==> src/rtl/dpi_timing_detect.sv <==
// rtl/dpi_timing_detect.sv - DPI receive timing measurement, coordinate recovery and lock
module dpi_timing_detect #(
  parameter logic        HS_POL      = 1'b1,
  parameter logic        VS_POL      = 1'b1,
  parameter int unsigned LOCK_FRAMES = 3,
  parameter int unsigned DATA_W      = 24
) (
  input  logic              pixel_clock,
  input  logic              reset_n,
  input  logic              hsync_in,
  input  logic              vsync_in,
  input  logic              de_in,
  input  logic [DATA_W-1:0] rgb_in,
  output logic [DATA_W-1:0] rgb_out,
  output logic              de_out,
  output logic [11:0]       pixel_x,
  output logic [11:0]       line_y,
  output logic              line_start,
  output logic              frame_start,
  output logic [11:0]       h_total,
  output logic [11:0]       h_active,
  output logic [11:0]       v_total,
  output logic [11:0]       v_active,
  output logic              locked
);

  localparam logic [11:0] CNT_MAX = 12'hFFF;
  localparam logic [3:0]  LOCK_N  = 4'(LOCK_FRAMES);

  typedef enum logic [1:0] {
    ST_SEARCH = 2'd0,
    ST_CHECK  = 2'd1,
    ST_LOCKED = 2'd2
  } state_e;

  function automatic logic [11:0] sat_inc(input logic [11:0] v);
    return (v == CNT_MAX) ? v : v + 12'd1;
  endfunction

  // Stage 1 input registers and their one-clock history for edge detection
  logic              hs1_q, vs1_q, de1_q;
  logic              hs1p_q, vs1p_q, de1p_q;
  logic [DATA_W-1:0] rgb1_q;

  // Stage 2 output registers
  logic [DATA_W-1:0] rgb2_q;
  logic              de2_q;
  logic [11:0]       px_q, px_d;
  logic [11:0]       ly_q, ly_d;
  logic              ls_q, ls_d;
  logic              fs_q, fs_d;
  logic              fpend_q, fpend_d;

  // Free-running counters: clocks since hsync, DE run length, lines since vsync
  logic [11:0] hcnt_q, hcnt_d;
  logic [11:0] dcnt_q, dcnt_d;
  logic [11:0] hl_q, hl_d;
  logic [11:0] dl_q, dl_d;

  // Measurement registers
  logic [11:0] ht_q, ht_d;
  logic [11:0] ha_q, ha_d;
  logic [11:0] vt_q, vt_d;
  logic [11:0] va_q, va_d;

  // Lock FSM state
  state_e      state_q;
  logic [3:0]  match_q;
  logic [47:0] prev_q;
  logic        locked_q;

  logic        hs_edge, vs_edge, de_rise, de_fall;
  logic        h_to, v_to, timeout, h_mis;
  logic [11:0] ht_new;
  logic [47:0] frame_meas;
  logic [3:0]  match_inc;

  assign hs_edge = (hs1_q == HS_POL) && (hs1p_q != HS_POL);
  assign vs_edge = (vs1_q == VS_POL) && (vs1p_q != VS_POL);
  assign de_rise = de1_q && !de1p_q;
  assign de_fall = !de1_q && de1p_q;

  // Saturated counters mean a sync has disappeared; everything measured is stale
  assign h_to    = (hcnt_q == CNT_MAX);
  assign v_to    = (hl_q == CNT_MAX) || (dl_q == CNT_MAX);
  assign timeout = h_to || v_to;

  assign ht_new  = hcnt_q + 12'd1;
  // Line spacing changed mid-frame: no need to wait for vsync to drop lock
  assign h_mis   = hs_edge && (ht_new != ht_q);

  // Frame signature compared vsync-to-vsync; vertical values are the ones latched this edge
  assign frame_meas = {ht_q, ha_q, hl_q, dl_q};
  assign match_inc  = match_q + 4'd1;

  // Stage 1 capture of the raw DPI inputs
  always_ff @(posedge pixel_clock or negedge reset_n) begin
    if (!reset_n) begin
      hs1_q  <= 1'b0;
      vs1_q  <= 1'b0;
      de1_q  <= 1'b0;
      hs1p_q <= 1'b0;
      vs1p_q <= 1'b0;
      de1p_q <= 1'b0;
      rgb1_q <= '0;
    end else begin
      hs1_q  <= hsync_in;
      vs1_q  <= vsync_in;
      de1_q  <= de_in;
      hs1p_q <= hs1_q;
      vs1p_q <= vs1_q;
      de1p_q <= de1_q;
      rgb1_q <= rgb_in;
    end
  end

  // Next-state for counters, measurements and stage 2 coordinates
  always_comb begin
    hcnt_d = hs_edge ? 12'd0 : sat_inc(hcnt_q);

    dcnt_d = dcnt_q;
    if (de_fall) begin
      dcnt_d = 12'd0;
    end else if (de1_q) begin
      dcnt_d = sat_inc(dcnt_q);
    end

    // An hsync or DE rise coincident with vsync belongs to the new frame
    hl_d = hl_q;
    dl_d = dl_q;
    if (vs_edge) begin
      hl_d = hs_edge ? 12'd1 : 12'd0;
      dl_d = de_rise ? 12'd1 : 12'd0;
    end else begin
      if (hs_edge) hl_d = sat_inc(hl_q);
      if (de_rise) dl_d = sat_inc(dl_q);
    end

    ht_d = ht_q;
    ha_d = ha_q;
    vt_d = vt_q;
    va_d = va_q;
    if (timeout) begin
      ht_d = 12'd0;
      ha_d = 12'd0;
      vt_d = 12'd0;
      va_d = 12'd0;
    end else begin
      if (hs_edge) ht_d = ht_new;
      if (de_fall) ha_d = dcnt_q;
      if (vs_edge) begin
        vt_d = hl_q;
        va_d = dl_q;
      end
    end

    px_d = px_q;
    if (de1_q) begin
      px_d = de_rise ? 12'd0 : sat_inc(px_q);
    end

    // Line index is the number of DE lines already seen this frame
    ly_d = ly_q;
    if (de_rise) begin
      ly_d = vs_edge ? 12'd0 : dl_q;
    end

    ls_d = de_rise;
    fs_d = de_rise && (fpend_q || vs_edge);

    fpend_d = fpend_q;
    if (de_rise) begin
      fpend_d = 1'b0;
    end else if (vs_edge) begin
      fpend_d = 1'b1;
    end
  end

  // Counter, measurement and stage 2 registers
  always_ff @(posedge pixel_clock or negedge reset_n) begin
    if (!reset_n) begin
      hcnt_q  <= 12'd0;
      dcnt_q  <= 12'd0;
      hl_q    <= 12'd0;
      dl_q    <= 12'd0;
      ht_q    <= 12'd0;
      ha_q    <= 12'd0;
      vt_q    <= 12'd0;
      va_q    <= 12'd0;
      rgb2_q  <= '0;
      de2_q   <= 1'b0;
      px_q    <= 12'd0;
      ly_q    <= 12'd0;
      ls_q    <= 1'b0;
      fs_q    <= 1'b0;
      fpend_q <= 1'b0;
    end else begin
      hcnt_q  <= hcnt_d;
      dcnt_q  <= dcnt_d;
      hl_q    <= hl_d;
      dl_q    <= dl_d;
      ht_q    <= ht_d;
      ha_q    <= ha_d;
      vt_q    <= vt_d;
      va_q    <= va_d;
      rgb2_q  <= rgb1_q;
      de2_q   <= de1_q;
      px_q    <= px_d;
      ly_q    <= ly_d;
      ls_q    <= ls_d;
      fs_q    <= fs_d;
      fpend_q <= fpend_d;
    end
  end

  // Lock FSM: timeout beats line-spacing change beats the per-frame comparison
  always_ff @(posedge pixel_clock or negedge reset_n) begin
    if (!reset_n) begin
      state_q  <= ST_SEARCH;
      match_q  <= 4'd0;
      prev_q   <= 48'd0;
      locked_q <= 1'b0;
    end else if (timeout) begin
      state_q  <= ST_SEARCH;
      match_q  <= 4'd0;
      prev_q   <= 48'd0;
      locked_q <= 1'b0;
    end else if (h_mis && (state_q != ST_SEARCH)) begin
      state_q  <= ST_SEARCH;
      match_q  <= 4'd0;
      locked_q <= 1'b0;
    end else if (vs_edge) begin
      prev_q <= frame_meas;
      case (state_q)
        ST_SEARCH: begin
          state_q <= ST_CHECK;
          match_q <= 4'd0;
        end
        ST_CHECK: begin
          if (frame_meas == prev_q) begin
            match_q <= match_inc;
            if (match_inc == LOCK_N) begin
              state_q  <= ST_LOCKED;
              locked_q <= 1'b1;
            end
          end else begin
            match_q <= 4'd0;
          end
        end
        ST_LOCKED: begin
          if (frame_meas != prev_q) begin
            state_q  <= ST_SEARCH;
            match_q  <= 4'd0;
            locked_q <= 1'b0;
          end
        end
        default: begin
          state_q  <= ST_SEARCH;
          match_q  <= 4'd0;
          locked_q <= 1'b0;
        end
      endcase
    end
  end

  assign rgb_out     = rgb2_q;
  assign de_out      = de2_q;
  assign pixel_x     = px_q;
  assign line_y      = ly_q;
  assign line_start  = ls_q;
  assign frame_start = fs_q;
  assign h_total     = ht_q;
  assign h_active    = ha_q;
  assign v_total     = vt_q;
  assign v_active    = va_q;
  assign locked      = locked_q;

endmodule
==> config.mk <==
export PLATFORM = asap7
export DESIGN_NAME = dpi_timing_detect
export DESIGN_NICKNAME = d
export VERILOG_FILES = /design/src/rtl/dpi_timing_detect.sv
export SDC_FILE = /design/constraint.sdc
export NUM_CORES = 1
export LEC_CHECK = 0
export BUFFER_PORTS_ARGS = -buffer_cell BUFx2_ASAP7_75t_R
export CAP_MARGIN = 20
export CORE_UTILIZATION = 57
export CORNER = TC
export CTS_BUF_LIST = BUFx8_ASAP7_75t_R
export CTS_CLUSTER_SIZE = 20
export DETAILED_ROUTE_END_ITERATION = 10
export PLACE_DENSITY_LB_ADDON = 0.3
export SYNTH_ARGS = -nofsm -noshare
export SYNTH_HDL_FRONTEND = slang
export SYNTH_SLANG_ARGS = --single-unit
==> constraint.sdc <==
# times in ps, capacitances in fF
create_clock -name pixel_clock -period 554 [get_ports pixel_clock]
set_clock_uncertainty 5 [all_clocks]
set_input_delay 27.7 -clock pixel_clock [delete_from_list [all_inputs] [get_ports pixel_clock]]
set_output_delay 27.7 -clock pixel_clock [all_outputs]
set_load 1 [all_outputs]
# Word-level counts from Yosys, hierarchy flattened
# Cells that the tools add are included.
word_totals:
  reg_bits: 232
  ramBits: 0
  out_inout_bits: 100
  latchBits: 0
  memories: 0
  inputBits: 29
  romBits: 0
  word_cells: 132
classes:
  n_reduce_logical: 29
  n_div: 0
  n_mul: 0
  n_lt_le_gt_ge: 0
  n_shift: 0
  addsub: 6
  bitwise_logic: 2
  muxes: 49
  n_eq_ne: 21
op_table:
  columns: ["cell", "n"]
  rows:
  - ["$mux 12", 22]
  - ["$mux 48", 3]
  - ["$add 12x1->12 const B", 5]
  - ["$eq 12x12->1 const B", 5]
  - ["$eq 48x48->1", 1]
  - ["$ne 48x48->1", 1]
  - ["$mux 4", 5]
  - ["$reduce_bool 2->1", 7]
  - ["$mux 2", 6]
  - ["$ne 12x12->1", 1]
  - ["$ne 2x2->1 const B", 6]
  - ["$ne 4x4->1 const B", 3]
  - ["$reduce_and 2->1", 6]
  - ["$mux 1", 10]
  - ["$pmux 4 s2", 1]
  - ["$logic_and 1x1->1", 7]
  - ["$pmux 2 s3", 1]
  - ["$reduce_and 5->1", 1]
  - ["$add 4x1->4 const B", 1]
  - ["$eq 4x2->1 const B", 1]
  - ["$reduce_and 4->1", 1]
  - ["$logic_or 1x1->1", 3]
  - ["$ne 3x3->1 const B", 1]
  - ["$pmux 1 s3", 1]
  - ["other kinds (6)", 8]

# Depth between registers and ports, before layout
# Gate-level depths: netlist of the first run.
depth:
  ltp_word: 8
  depth_mapped: 12

# Least setup slack after synthesis of the first run
# OpenSTA, ideal clock, no wires.
synth_path:
  path_type: "reg-to-reg"
  start: "register hcnt_q[5]"
  end: "register prev_q[20]"
  path_slack_ps: 127.4
  path_buffers: 4
  t_arrival_ps: 401.7
  stages_incl_launch_ff: 13
  setup_ps: 19.9
  path_cell_list: "DFFASRHQNx1 BUFx6f OR4x1 BUFx6f OR3x2 XNOR2x1 OR5x1 OA31x2 AO21x1 BUFx6f BUFx4f NAND2x1 OA211x2"
synth_via:
  elab_chain_len: 6
synth_rtl:
  columns: ["item", "line_no", "rtl"]
  rows:
  - ["from (decl)", "55", "logic [11:0] hcnt_q, hcnt_d;"]
  - ["from (signal assigned)", "198", "hcnt_q <= hcnt_d;"]
  - ["$add 12x1->12", "88", "assign ht_new = hcnt_q + 12'd1;"]
  - ["$ne 12x12->1", "90", "assign h_mis = hs_edge && (ht_new != ht_q);"]
  - ["$logic_and 1x1->1", "90", null]
  - ["$logic_and 1x1->1", "228", "end else if (h_mis && (state_q != ST_SEARCH)) begin"]
  - ["$ne 2x2->1 (no source line)", null, null]
  - ["$reduce_and 2->1 (no source line)", null, null]
  - ["to (signal assigned)", "233", "prev_q <= frame_meas;"]
  - ["to (decl)", "69", "logic [47:0] prev_q;"]
# Parallel ways exist; a longest one is shown, timed or not.
# A chain may end at the register's enable or synchronous reset.

# Worst setup path after layout of the first run
layout_path:
  start: "register hcnt_q[5]"
  end: "register prev_q[44]"
# The elaborated chain is that of the path after synthesis.

==> results of run 1 <==
==> cell usage in the layout, fill, tap and decap left out, drive strengths merged <==
| cell | synthesis | routed |
|---|---|---|
| INV | 176 | 187 |
| XOR2 | 54 | 54 |
| OA21 | 22 | 22 |
| DFFASRHQN | 232 | 232 |
| NAND3 | 1 | 1 |
| AND3 | 28 | 28 |
| XNOR2 | 18 | 18 |
| NAND2 | 94 | 94 |
| OAI22 | 14 | 14 |
| OR3 | 33 | 33 |
| AND4 | 2 | 2 |
| TIEHI | 1 | 232 |
| AOI21 | 9 | 9 |
| AO221 | 3 | 3 |
| AO32 | 2 | 2 |
| NOR3 | 3 | 3 |
| AO211 | 1 | 1 |
| AOI211 | 3 | 3 |
| OAI21 | 15 | 15 |
| AO22 | 1 | 1 |
| NOR2 | 7 | 7 |
| OA22 | 1 | 1 |
| OA211 | 103 | 103 |
| BUF | 53 | 294 |
| AND5 | 1 | 1 |
| OR2 | 25 | 25 |
| OR5 | 8 | 8 |
| OR4 | 31 | 31 |
| OA31 | 2 | 2 |
| AND2 | 25 | 25 |
| AO21 | 49 | 49 |
==> worst max-delay path by stage <==
stage	end	start	slack, ps
6_report	prev_q[44]$_DFFE_PN0P_	hcnt_q[5]$_DFFE_PN0P_	39
5_1_grt	prev_q[41]$_DFFE_PN0P_	hcnt_q[5]$_DFFE_PN0P_	30
4_1_cts	prev_q[44]$_DFFE_PN0P_	hcnt_q[5]$_DFFE_PN0P_	47
3_5_place_dp	prev_q[44]$_DFFE_PN0P_	hcnt_q[5]$_DFFE_PN0P_	49
3_3_place_gp	prev_q[38]$_DFFE_PN0P_	hcnt_q[5]$_DFFE_PN0P_	60
2_1_floorplan	prev_q[20]$_DFFE_PN0P_	hcnt_q[5]$_DFFE_PN0P_	127
==> through the flow <==
stage | hold WS, ps | worst slack [ps] | power (W) | cells
after floorplan | 1.537 | 127.4 | 0.0007613 | 1248
after global placement | 28.06 | 59.91 | 0.0008186 | 1458
after detailed placement | 28.18 | 49.46 | 0.0008238 | 1458
after CTS | 2.517 | 47.31 | 0.001258 | 1621
after global routing | 4.105 | 29.99 | 0.001297 | 1622
final | -1.261 | 38.86 | 0.001256 | 1622
==> routing by layer <==
layer  vias up  global-route usage, %
M1        4049                      -
M7           -                      0
M2        6130                  25.86
M3         719                  21.03
M5           2                  2.561
M6           0                      0
M4          98                  2.092
==> registers in the layout, indices dropped and copies added (netlist names), 2 cells and up <==
signal,cells
dcnt_q,12
dl_q,12
h_active,12
h_total,12
hcnt_q,12
hl_q,12
line_y,12
match_q,4
pixel_x,12
prev_q,48
rgb1_q,24
rgb_out,24
state_q,2
v_active,12
v_total,12
==> cell families after synthesis <==
| family | Yosys count | share of synthesized area [%] |
|---|---|---|
| XOR/XNOR | 72 | 7.170 |
| AO/OA/AOI/OAI | 225 | 15.83 |
| other | 1 | 0.02712 |
| buffers and inverters | 229 | 7.785 |
| AND/OR/NAND/NOR | 258 | 14.65 |
| flip-flops | 232 | 54.54 |
==> where the power goes <==
part / total, W / switching, W / leakage [nW] / internal, W
registers: 0.000520 / 0.0000603 / 39.0 / 0.000459
logic: 0.000312 / 0.000134 / 79.9 / 0.000177
clock network: 0.000425 / 0.000173 / 10.2 / 0.000252
total: 0.00126 / 0.000367 / 129 / 0.000889
==> final cells by class <==
| type | count | area [um^2] | area share (%) |
|---|---|---|---|
| flip-flops and latches | 232 | 87.95 | 44.69 |
| multi-input cells | 555 | 60.73 | 30.86 |
| repair buffers | 253 | 19.00 | 9.653 |
| tie cells | 232 | 10.15 | 5.156 |
| inverters | 176 | 7.713 | 3.919 |
| clock buffers | 41 | 7.173 | 3.645 |
| well taps | 122 | 3.558 | 1.808 |
| clock inverters | 11 | 0.5395 | 0.2741 |
==> worst reg2reg max path, stage delays in order (launching register included) <==
cell         delay (ps)
DFFASRHQNx1          88
OR4x1                75
OR3x2                55
XNOR2x1              24
OR5x1                45
OA31x2               37
AO21x2               58
BUFx3                59
NAND2x1              21
OA211x2              29
==> what timing repair did <==
action | CTS | global route
hold endpoints to repair | 242 | 5
hold buffers | 111 | 1
gates resized for setup | 0 | 0
==> results.ini, run 1 <==
[finish]
antenna_cells_inserted = 0
synthToLayoutAreaGrowth_pct = 22.04
final_core_util_pct = 71.38
fin_nets = 1507
fillers = 1322
layout-drive-gt1-share_pct = 36.73
final_cell_area_um2 = 196.8

[status]
status = finished, violations left
violated_checks = hold timing, slew limit

[sta]
finalSetupViolCount = 0
max_clock_freq_ghz = 1.941
whs_ps = -1.261
worst-slew-pin-transition_ps = 358.4
grt_setup_unrepaired = false
finalCriticalPeriod_ps = 515.1
timing.final.hold_violations = 2
final-max-slew-violation-count = 117
setup_total_negative_slack_ps = 0
period_share_pct = 92.98
slew_headroom_pct = -12.00

[synth]
syn-cell-area_um2 = 161.3
synthDominantCellAreaShare_pct = 54.54
synth_top_cell_by_area = DFFASRHQNx1
ys_seq_area_share_pct = 54.54
synth_flop_cell = DFFASRHQNx1
synth.cells.most_frequent = DFFASRHQNx1, INVx1, OA211x2, NAND2x1, XOR2x2
ys_async_sr_fraction_pct = 100.0
synth.most_common_cell = DFFASRHQNx1
synth_top_cells_by_area = DFFASRHQNx1, OA211x2, XOR2x2
postSynthRegisterBits = 232
synth.avg_cell_area_um2 = 0.1586
postSynthCellCount = 1017
yosys_warning_total = 1
synth.lib_cells_used.distinct = 38

[power_and_ir_drop]
worst_ir_drop_vdd_v = 0.003010
power.density_mw_per_mm2 = 6383
total_leakage_power_nw = 129.0

[worst_setup_path]
end_kind = flip-flop
rr_endpoint = prev_q[44]$_DFFE_PN0P_
critical_path.slowest_cell = DFFASRHQNx1
critical-path-max-stage-delay_ps = 88
path_depth = 9
worst-endpoint-arrival_ps = 574
path_buf_inv = 1
cells_on_worst_reg2reg_path = 9
reg2reg_setup_slack_ps = 39
rr_startpoint = hcnt_q[5]$_DFFE_PN0P_
critical_path_s_top_delay_family = simple AND/OR/NAND/NOR gates
path_cells = OR4x1 -> OR3x2 -> XNOR2x1 -> OR5x1 -> OA31x2 -> AO21x2 -> BUFx3 -> NAND2x1 -> OA211x2
startpoint_type = flip-flop
path_max_fanout = 22
worst-setup-path-type = reg -> reg
critPathRequiredTime_ps = 613

[drt]
detailroute.wirelength.m3_um = 1529
wl_m2_um = 1148
avgViaCountPerCell = 6.781
wl_m4_um = 325
firstDrtPassIters = 4
drt_drc_violations_left = 0
routed-via-count = 11000
detailedRoute.firstIterationViolations = 393
per_cell_routed_wire_length_um = 1.912
postRouteWirelength_um = 3101
ant_nets = 0

[placement]
hpwlAfterDp_um = 2080
placement.io_buffers = 128
place.gp.congestion = 0.5761
detailed_place.area_um2 = 180.9

[clock_network]
clkTransAtPathRegs_ps = 15
cts_root_buf = BUFx8
post-cts-setup-buffer-count = 0
cts-root-to-sink-buffers = 3
cts_buffers = 28
clkLatencyLatePin_ps = 84
cts_tree = built
cts.sinks = 232
htreeDepth = 1

[die]
core_um2 = 275.7
io-pin-count = 129
die-area_um2 = 354.2
die_h_um = 18.82
placementRows = 61
die_width_um = 18.82
initial_utilization_pct = 58.49

[global_route]
grt.overflow.total = 0
global_route.usage.total_pct = 10.46
first_pass_grt_wire_length_um = 5023
largest_net_degree_at_the_start_of_global_routing = 125
number_of_global_route_vias_before_repair = 10040

[run]
cap_viol_max_count = 0

[hold_path]
hold_path.class = in -> async

No activity file was read; power rests on OpenSTA's default activity.
==> run 2: changes to the inputs <==
- CORE_UTILIZATION: 57 -> 35
==> run 2 against run 1 <==
Effect of this change: the run now ends clean; final area up 1.1%; power is 0.49% higher; critical endpoint is now prev_q[30]$_DFFE_PN0P_; sequential cell count stayed put; global-route usage decreased by 3.2 points; combinational power rose by 1%; clock-buffer cell count fell by 2; largest cell class unchanged.
==> results.ini, run 2 (same netlist as run 1, synthesis figures left out) <==
[power_and_ir_drop]
p_seq_share_pct = 41.0
switching_fraction_of_total_power_pct = 30.15
total_leakage_power_nw = 130.3
comb_power_share_pct = 25.0
clkPwrFrac_pct = 33.9
power.density_mw_per_mm2 = 6345
total_switching_power_w = 0.0003807
power.internal_w = 0.0008817
worst_ir_drop_vdd_v = 0.003164

[clock_network]
clkLatencyLatePin_ps = 86
cts-root-to-sink-buffers = 3
cts_hold_buffers = 112
clkTransAtPathRegs_ps = 15
post-cts-setup-buffer-count = 0
htreeDepth = 1
cts_tree = built
cts_buffers = 30
cts.sinks = 232
cts_root_buf = BUFx8

[global_route]
grt.overflow.total = 0
largest_net_degree_at_the_start_of_global_routing = 172
first_pass_grt_wire_length_um = 5360
number_of_global_route_vias_before_repair = 10030
global_route.usage.total_pct = 7.303

[sta]
timing.final.hold_violations = 0
grt_setup_unrepaired = false
final-max-slew-violation-count = 0
finalCriticalPeriod_ps = 503.6
worst-slew-pin-transition_ps = 174.7
max_clock_freq_ghz = 1.986
period_share_pct = 90.90
finalSetupViolCount = 0
slew_headroom_pct = 45.40
setup_total_negative_slack_ps = 0

[worst_setup_path]
path_max_fanout = 35
worst-setup-path-type = reg -> reg
worst-endpoint-arrival_ps = 564
end_kind = flip-flop
critPathRequiredTime_ps = 614
startpoint_type = flip-flop

[drt]
routed-via-count = 11050
per_cell_routed_wire_length_um = 2.038
firstDrtPassIters = 4
postRouteWirelength_um = 3397
ant_nets = 0
avgViaCountPerCell = 6.626
detailedRoute.firstIterationViolations = 227
drt_drc_violations_left = 0

[die]
placementRows = 79
die-area_um2 = 550.6
core_um2 = 457.3
die_h_um = 23.46
io-pin-count = 129
initial_utilization_pct = 35.26
die_width_um = 23.46

[finish]
largest-register = prev_q
multi_input_comb_area_um2 = 60.73
final_core_util_pct = 43.51
flip_flop_count_of_the_largest_register_all_copies_and_words_added = 48
antenna_cells_inserted = 0
synthToLayoutAreaGrowth_pct = 23.38
layout.cells.most_common_list = BUFx2, DFFASRHQNx1, TIEHIx1
most_common_cell_after_layout_fill_and_taps_aside = BUFx2
layout-drive-gt1-share_pct = 36.91
seq_area_um2 = 87.95
fin_nets = 1515
fillers = 2245
post_route_non_filler_standard_cell_count = 1667

[placement]
hpwlAfterDp_um = 2293
inst_count_dp = 1498
placement.io_buffers = 128
place.gp.congestion = 0.5628

[run]
cap_viol_max_count = 0

[hold_path]
hold_path.class = in -> reg

[status]
status = finished clean

run 2: cell count changes in the layout (fill, tap and decap cells not counted), sizes merged:
cell and delta:
BUF +4, INV +4, CKINVDC +1
run 2: stage by stage:
step	hold WS (ps)	power, W	worst slack [ps]	cell area [um^2]
floorplan	1.537	0.0007613	127.4	171.4
global placement	28.07	0.0008255	67.94	182.3
detailed placement	28.34	0.0008285	59.44	182.3
CTS	0.4813	0.001271	56.46	198.4
global route	0.2682	0.001312	37.33	199.0
finish	5.903	0.001262	50.42	199.0
run 2: power groups by stage:
stage	sequential [W]	clock [W]	combinational (W)
after floorplan	0.000514	0	0.000248
after global placement	0.000525	0	0.000300
after detailed placement	0.000526	0	0.000303
after CTS	0.000518	0.000436	0.000317
after global routing	0.000522	0.000455	0.000334
final	0.000518	0.000429	0.000316
run 2: per-layer routing:
metal	up-vias	wire, um	GRT usage (%)
M7	-	0	0
M6	0	0	0
M5	0	70	1.265
M4	83	315	1.945
M3	562	1611	14.25
M2	6336	1399	18.45
M1	4064	-	-
run 2: critical path: stages (launching register included):
cell	delay, ps
DFFASRHQNx1	87
OR3x1	67
OR3x2	52
XNOR2x1	24
OR5x1	45
OA31x2	37
AO21x2	57
BUFx6f	48
NAND2x1	19
OA211x2	28
run 2: final timing paths:
kind	from	endpoint	slack [ps]	cells past startpoint
setup / recovery	hcnt_q[1]$_DFFE_PN0P_	prev_q[30]$_DFFE_PN0P_	50	9
hold / removal	rgb_in[0]	rgb1_q[0]$_DFF_PN0_	6	5
setup reg to reg	hcnt_q[1]$_DFFE_PN0P_	prev_q[30]$_DFFE_PN0P_	50	9
hold reg to reg	rgb1_q[14]$_DFF_PN0_	rgb_out[14]$_DFF_PN0_	39	1
max in group asynchronous	reset_n	de_out$_DFF_PN0_	372	7
min in group asynchronous	reset_n	v_total[2]$_DFFE_PN0P_	14	6
run 2: layout make-up:
type / count / share of cell area [%]
Clock buffer: 39 / 3.430
Clock inverter: 16 / 0.5496
Inverter: 176 / 3.877
Multi-Input combinational cell: 555 / 30.52
Sequential cell: 232 / 44.20
Tap cell: 158 / 2.316
Tie cell: 232 / 5.100
Timing Repair Buffer: 259 / 10.00
==> run 3: changes to the inputs <==
- REMOVE_ABC_BUFFERS: default -> 1
==> run 3 against run 2 <==
Effect of this change: fmax is essentially flat; largest cell class unchanged; critical path type unchanged; global-route usage grew 0.094 points; first-iteration DRC count grew 37%; worst hold slack is essentially flat; clock power shrank 12%; wire length grew 1.0%; clock-buffer cell count shrank 7.
==> results.ini, run 3 (same netlist as run 1, synthesis figures left out) <==
[status]
status = finished clean

[sta]
timing.final.hold_violations = 0
setup_total_negative_slack_ps = 0
max_clock_freq_ghz = 1.985
grt_setup_unrepaired = false
finalSetupViolCount = 0
slew_headroom_pct = 41.55
worst-slew-pin-transition_ps = 187.0
period_share_pct = 90.95
finalCriticalPeriod_ps = 503.8
final-max-slew-violation-count = 0

[drt]
detailroute.wirelength.m3_um = 1632
routed-via-count = 11000
ant_nets = 0
drt_drc_violations_left = 0
firstDrtPassIters = 4
wl_m4_um = 311
wl_m2_um = 1397
per_cell_routed_wire_length_um = 2.064
avgViaCountPerCell = 6.616
postRouteWirelength_um = 3431
detailedRoute.firstIterationViolations = 311

[hold_path]
hold_path.class = in -> reg
holdCritStartpoint = de_in

[clock_network]
cts_tree = built
cts-root-to-sink-buffers = 3
cts.sinks = 232
clkTransAtPathRegs_ps = 15
clkLatencyLatePin_ps = 86
cts_buffers = 29
htreeDepth = 1
post-cts-setup-buffer-count = 0
cts_root_buf = BUFx8
cts_hold_buffers = 111

[worst_setup_path]
cp-startpoint = hcnt_q[1]$_DFFE_PN0P_
startpoint_type = flip-flop
end_kind = flip-flop
rr_startpoint = hcnt_q[1]$_DFFE_PN0P_
worst-setup-path-type = reg -> reg
critPathRequiredTime_ps = 613
path_max_fanout = 27
worst-endpoint-arrival_ps = 563

[placement]
detailed_place.area_um2 = 182.2
hpwlAfterDp_um = 2315
placement.io_buffers = 128
place.gp.congestion = 0.5615

[global_route]
number_of_global_route_vias_before_repair = 10110
first_pass_grt_wire_length_um = 5363
global_route.usage.total_pct = 7.397
grt.overflow.total = 0
largest_net_degree_at_the_start_of_global_routing = 137

[die]
io-pin-count = 129
die-area_um2 = 550.6
placementRows = 79
die_width_um = 23.46
initial_utilization_pct = 35.26
die_h_um = 23.46
core_um2 = 457.3

[finish]
most_common_cell_after_layout_fill_and_taps_aside = BUFx2
final_cell_area_um2 = 197.3
antenna_cells_inserted = 0
layout.cells.most_common_list = BUFx2, DFFASRHQNx1, TIEHIx1
fillers = 2242
layout-drive-gt1-share_pct = 36.57
largest-register = prev_q
synthToLayoutAreaGrowth_pct = 22.32
flip_flop_count_of_the_largest_register_all_copies_and_words_added = 48
fin_nets = 1516

[run]
cap_viol_max_count = 0

[power_and_ir_drop]
worst_ir_drop_vdd_v = 0.002888
power.density_mw_per_mm2 = 6133
total_leakage_power_nw = 128.2

==> run 3: changes by cell type in the layout (fill, tap and decap cells not counted), moves of 2 or more <==
cell,delta
INVx1,+2
BUFx3,-2
BUFx8,-7
BUFx2,+4
INVx2,-2
==> run 3: area by class of cell <==
cell class              instances  area (um^2)  share of cell area, %
clock buffers                  32        5.599                  2.838
clock inverters                16       0.7873                 0.3991
inverters                     176        7.713                  3.910
multi-input cells             555        60.73                  30.79
flip-flops and latches        232        87.95                  44.59
well taps                     158        4.607                  2.336
tie cells                     232        10.15                  5.145
repair buffers                261        19.73                  10.00
==> run 3: layer usage <==
layer  vias up  share of wire, %  track usage, %
M1        4061                 -               -
M2        6293                41           18.27
M3         555                48           14.52
M4          86               9.1           2.001
M5           0               2.6           1.590
M6           0                 0               0
M7           -                 0               0
==> run 3: power breakdown <==
part / total (W) / internal [W] / switching, W / leakage [nW]
logic: 0.000314 / 0.000178 / 0.000135 / 81.0
clock network: 0.000378 / 0.000201 / 0.000177 / 8.20
registers: 0.000518 / 0.000459 / 0.0000590 / 39.0
==> run 3: final timing paths <==
| path | to | slack [ps] | cells after the start |
|---|---|---|---|
| hold reg to reg | rgb_out[9]$_DFF_PN0_ | 40 | 1 |
| max in group asynchronous | match_q[1]$_DFFE_PN0P_ | 469 | 5 |
| min in group asynchronous | hl_q[2]$_DFFE_PN0P_ | 8 | 5 |
| hold / removal | de1_q$_DFF_PN0_ | 6 | 5 |
| setup / recovery | prev_q[30]$_DFFE_PN0P_ | 50 | 9 |
| setup reg to reg | prev_q[30]$_DFFE_PN0P_ | 50 | 9 |
==> run 3: through the flow <==
stage               utilization (%)   power, W  setup slack, ps  instances  hold WS [ps]
floorplan                         -  0.0007546           -149.5       1195         1.537
global placement              39.85  0.0008245            64.88       1497         28.16
detailed placement            39.85  0.0008268            58.53       1497         28.18
CTS                           43.04   0.001218            53.22       1656        0.1536
global route                  43.14   0.001257            34.81       1662       0.03823
finish                        43.14   0.001210            50.15       1662         5.894
==> run 3: worst max-delay path, cell delays in order, from the launching register on <==
cell and delay [ps]:
DFFASRHQNx1 88, OR3x1 67, OR3x2 52, XNOR2x1 24, OR5x1 45, OA31x2 37, AO21x2 51, BUFx3 55
NAND2x1 20, OA211x2 28
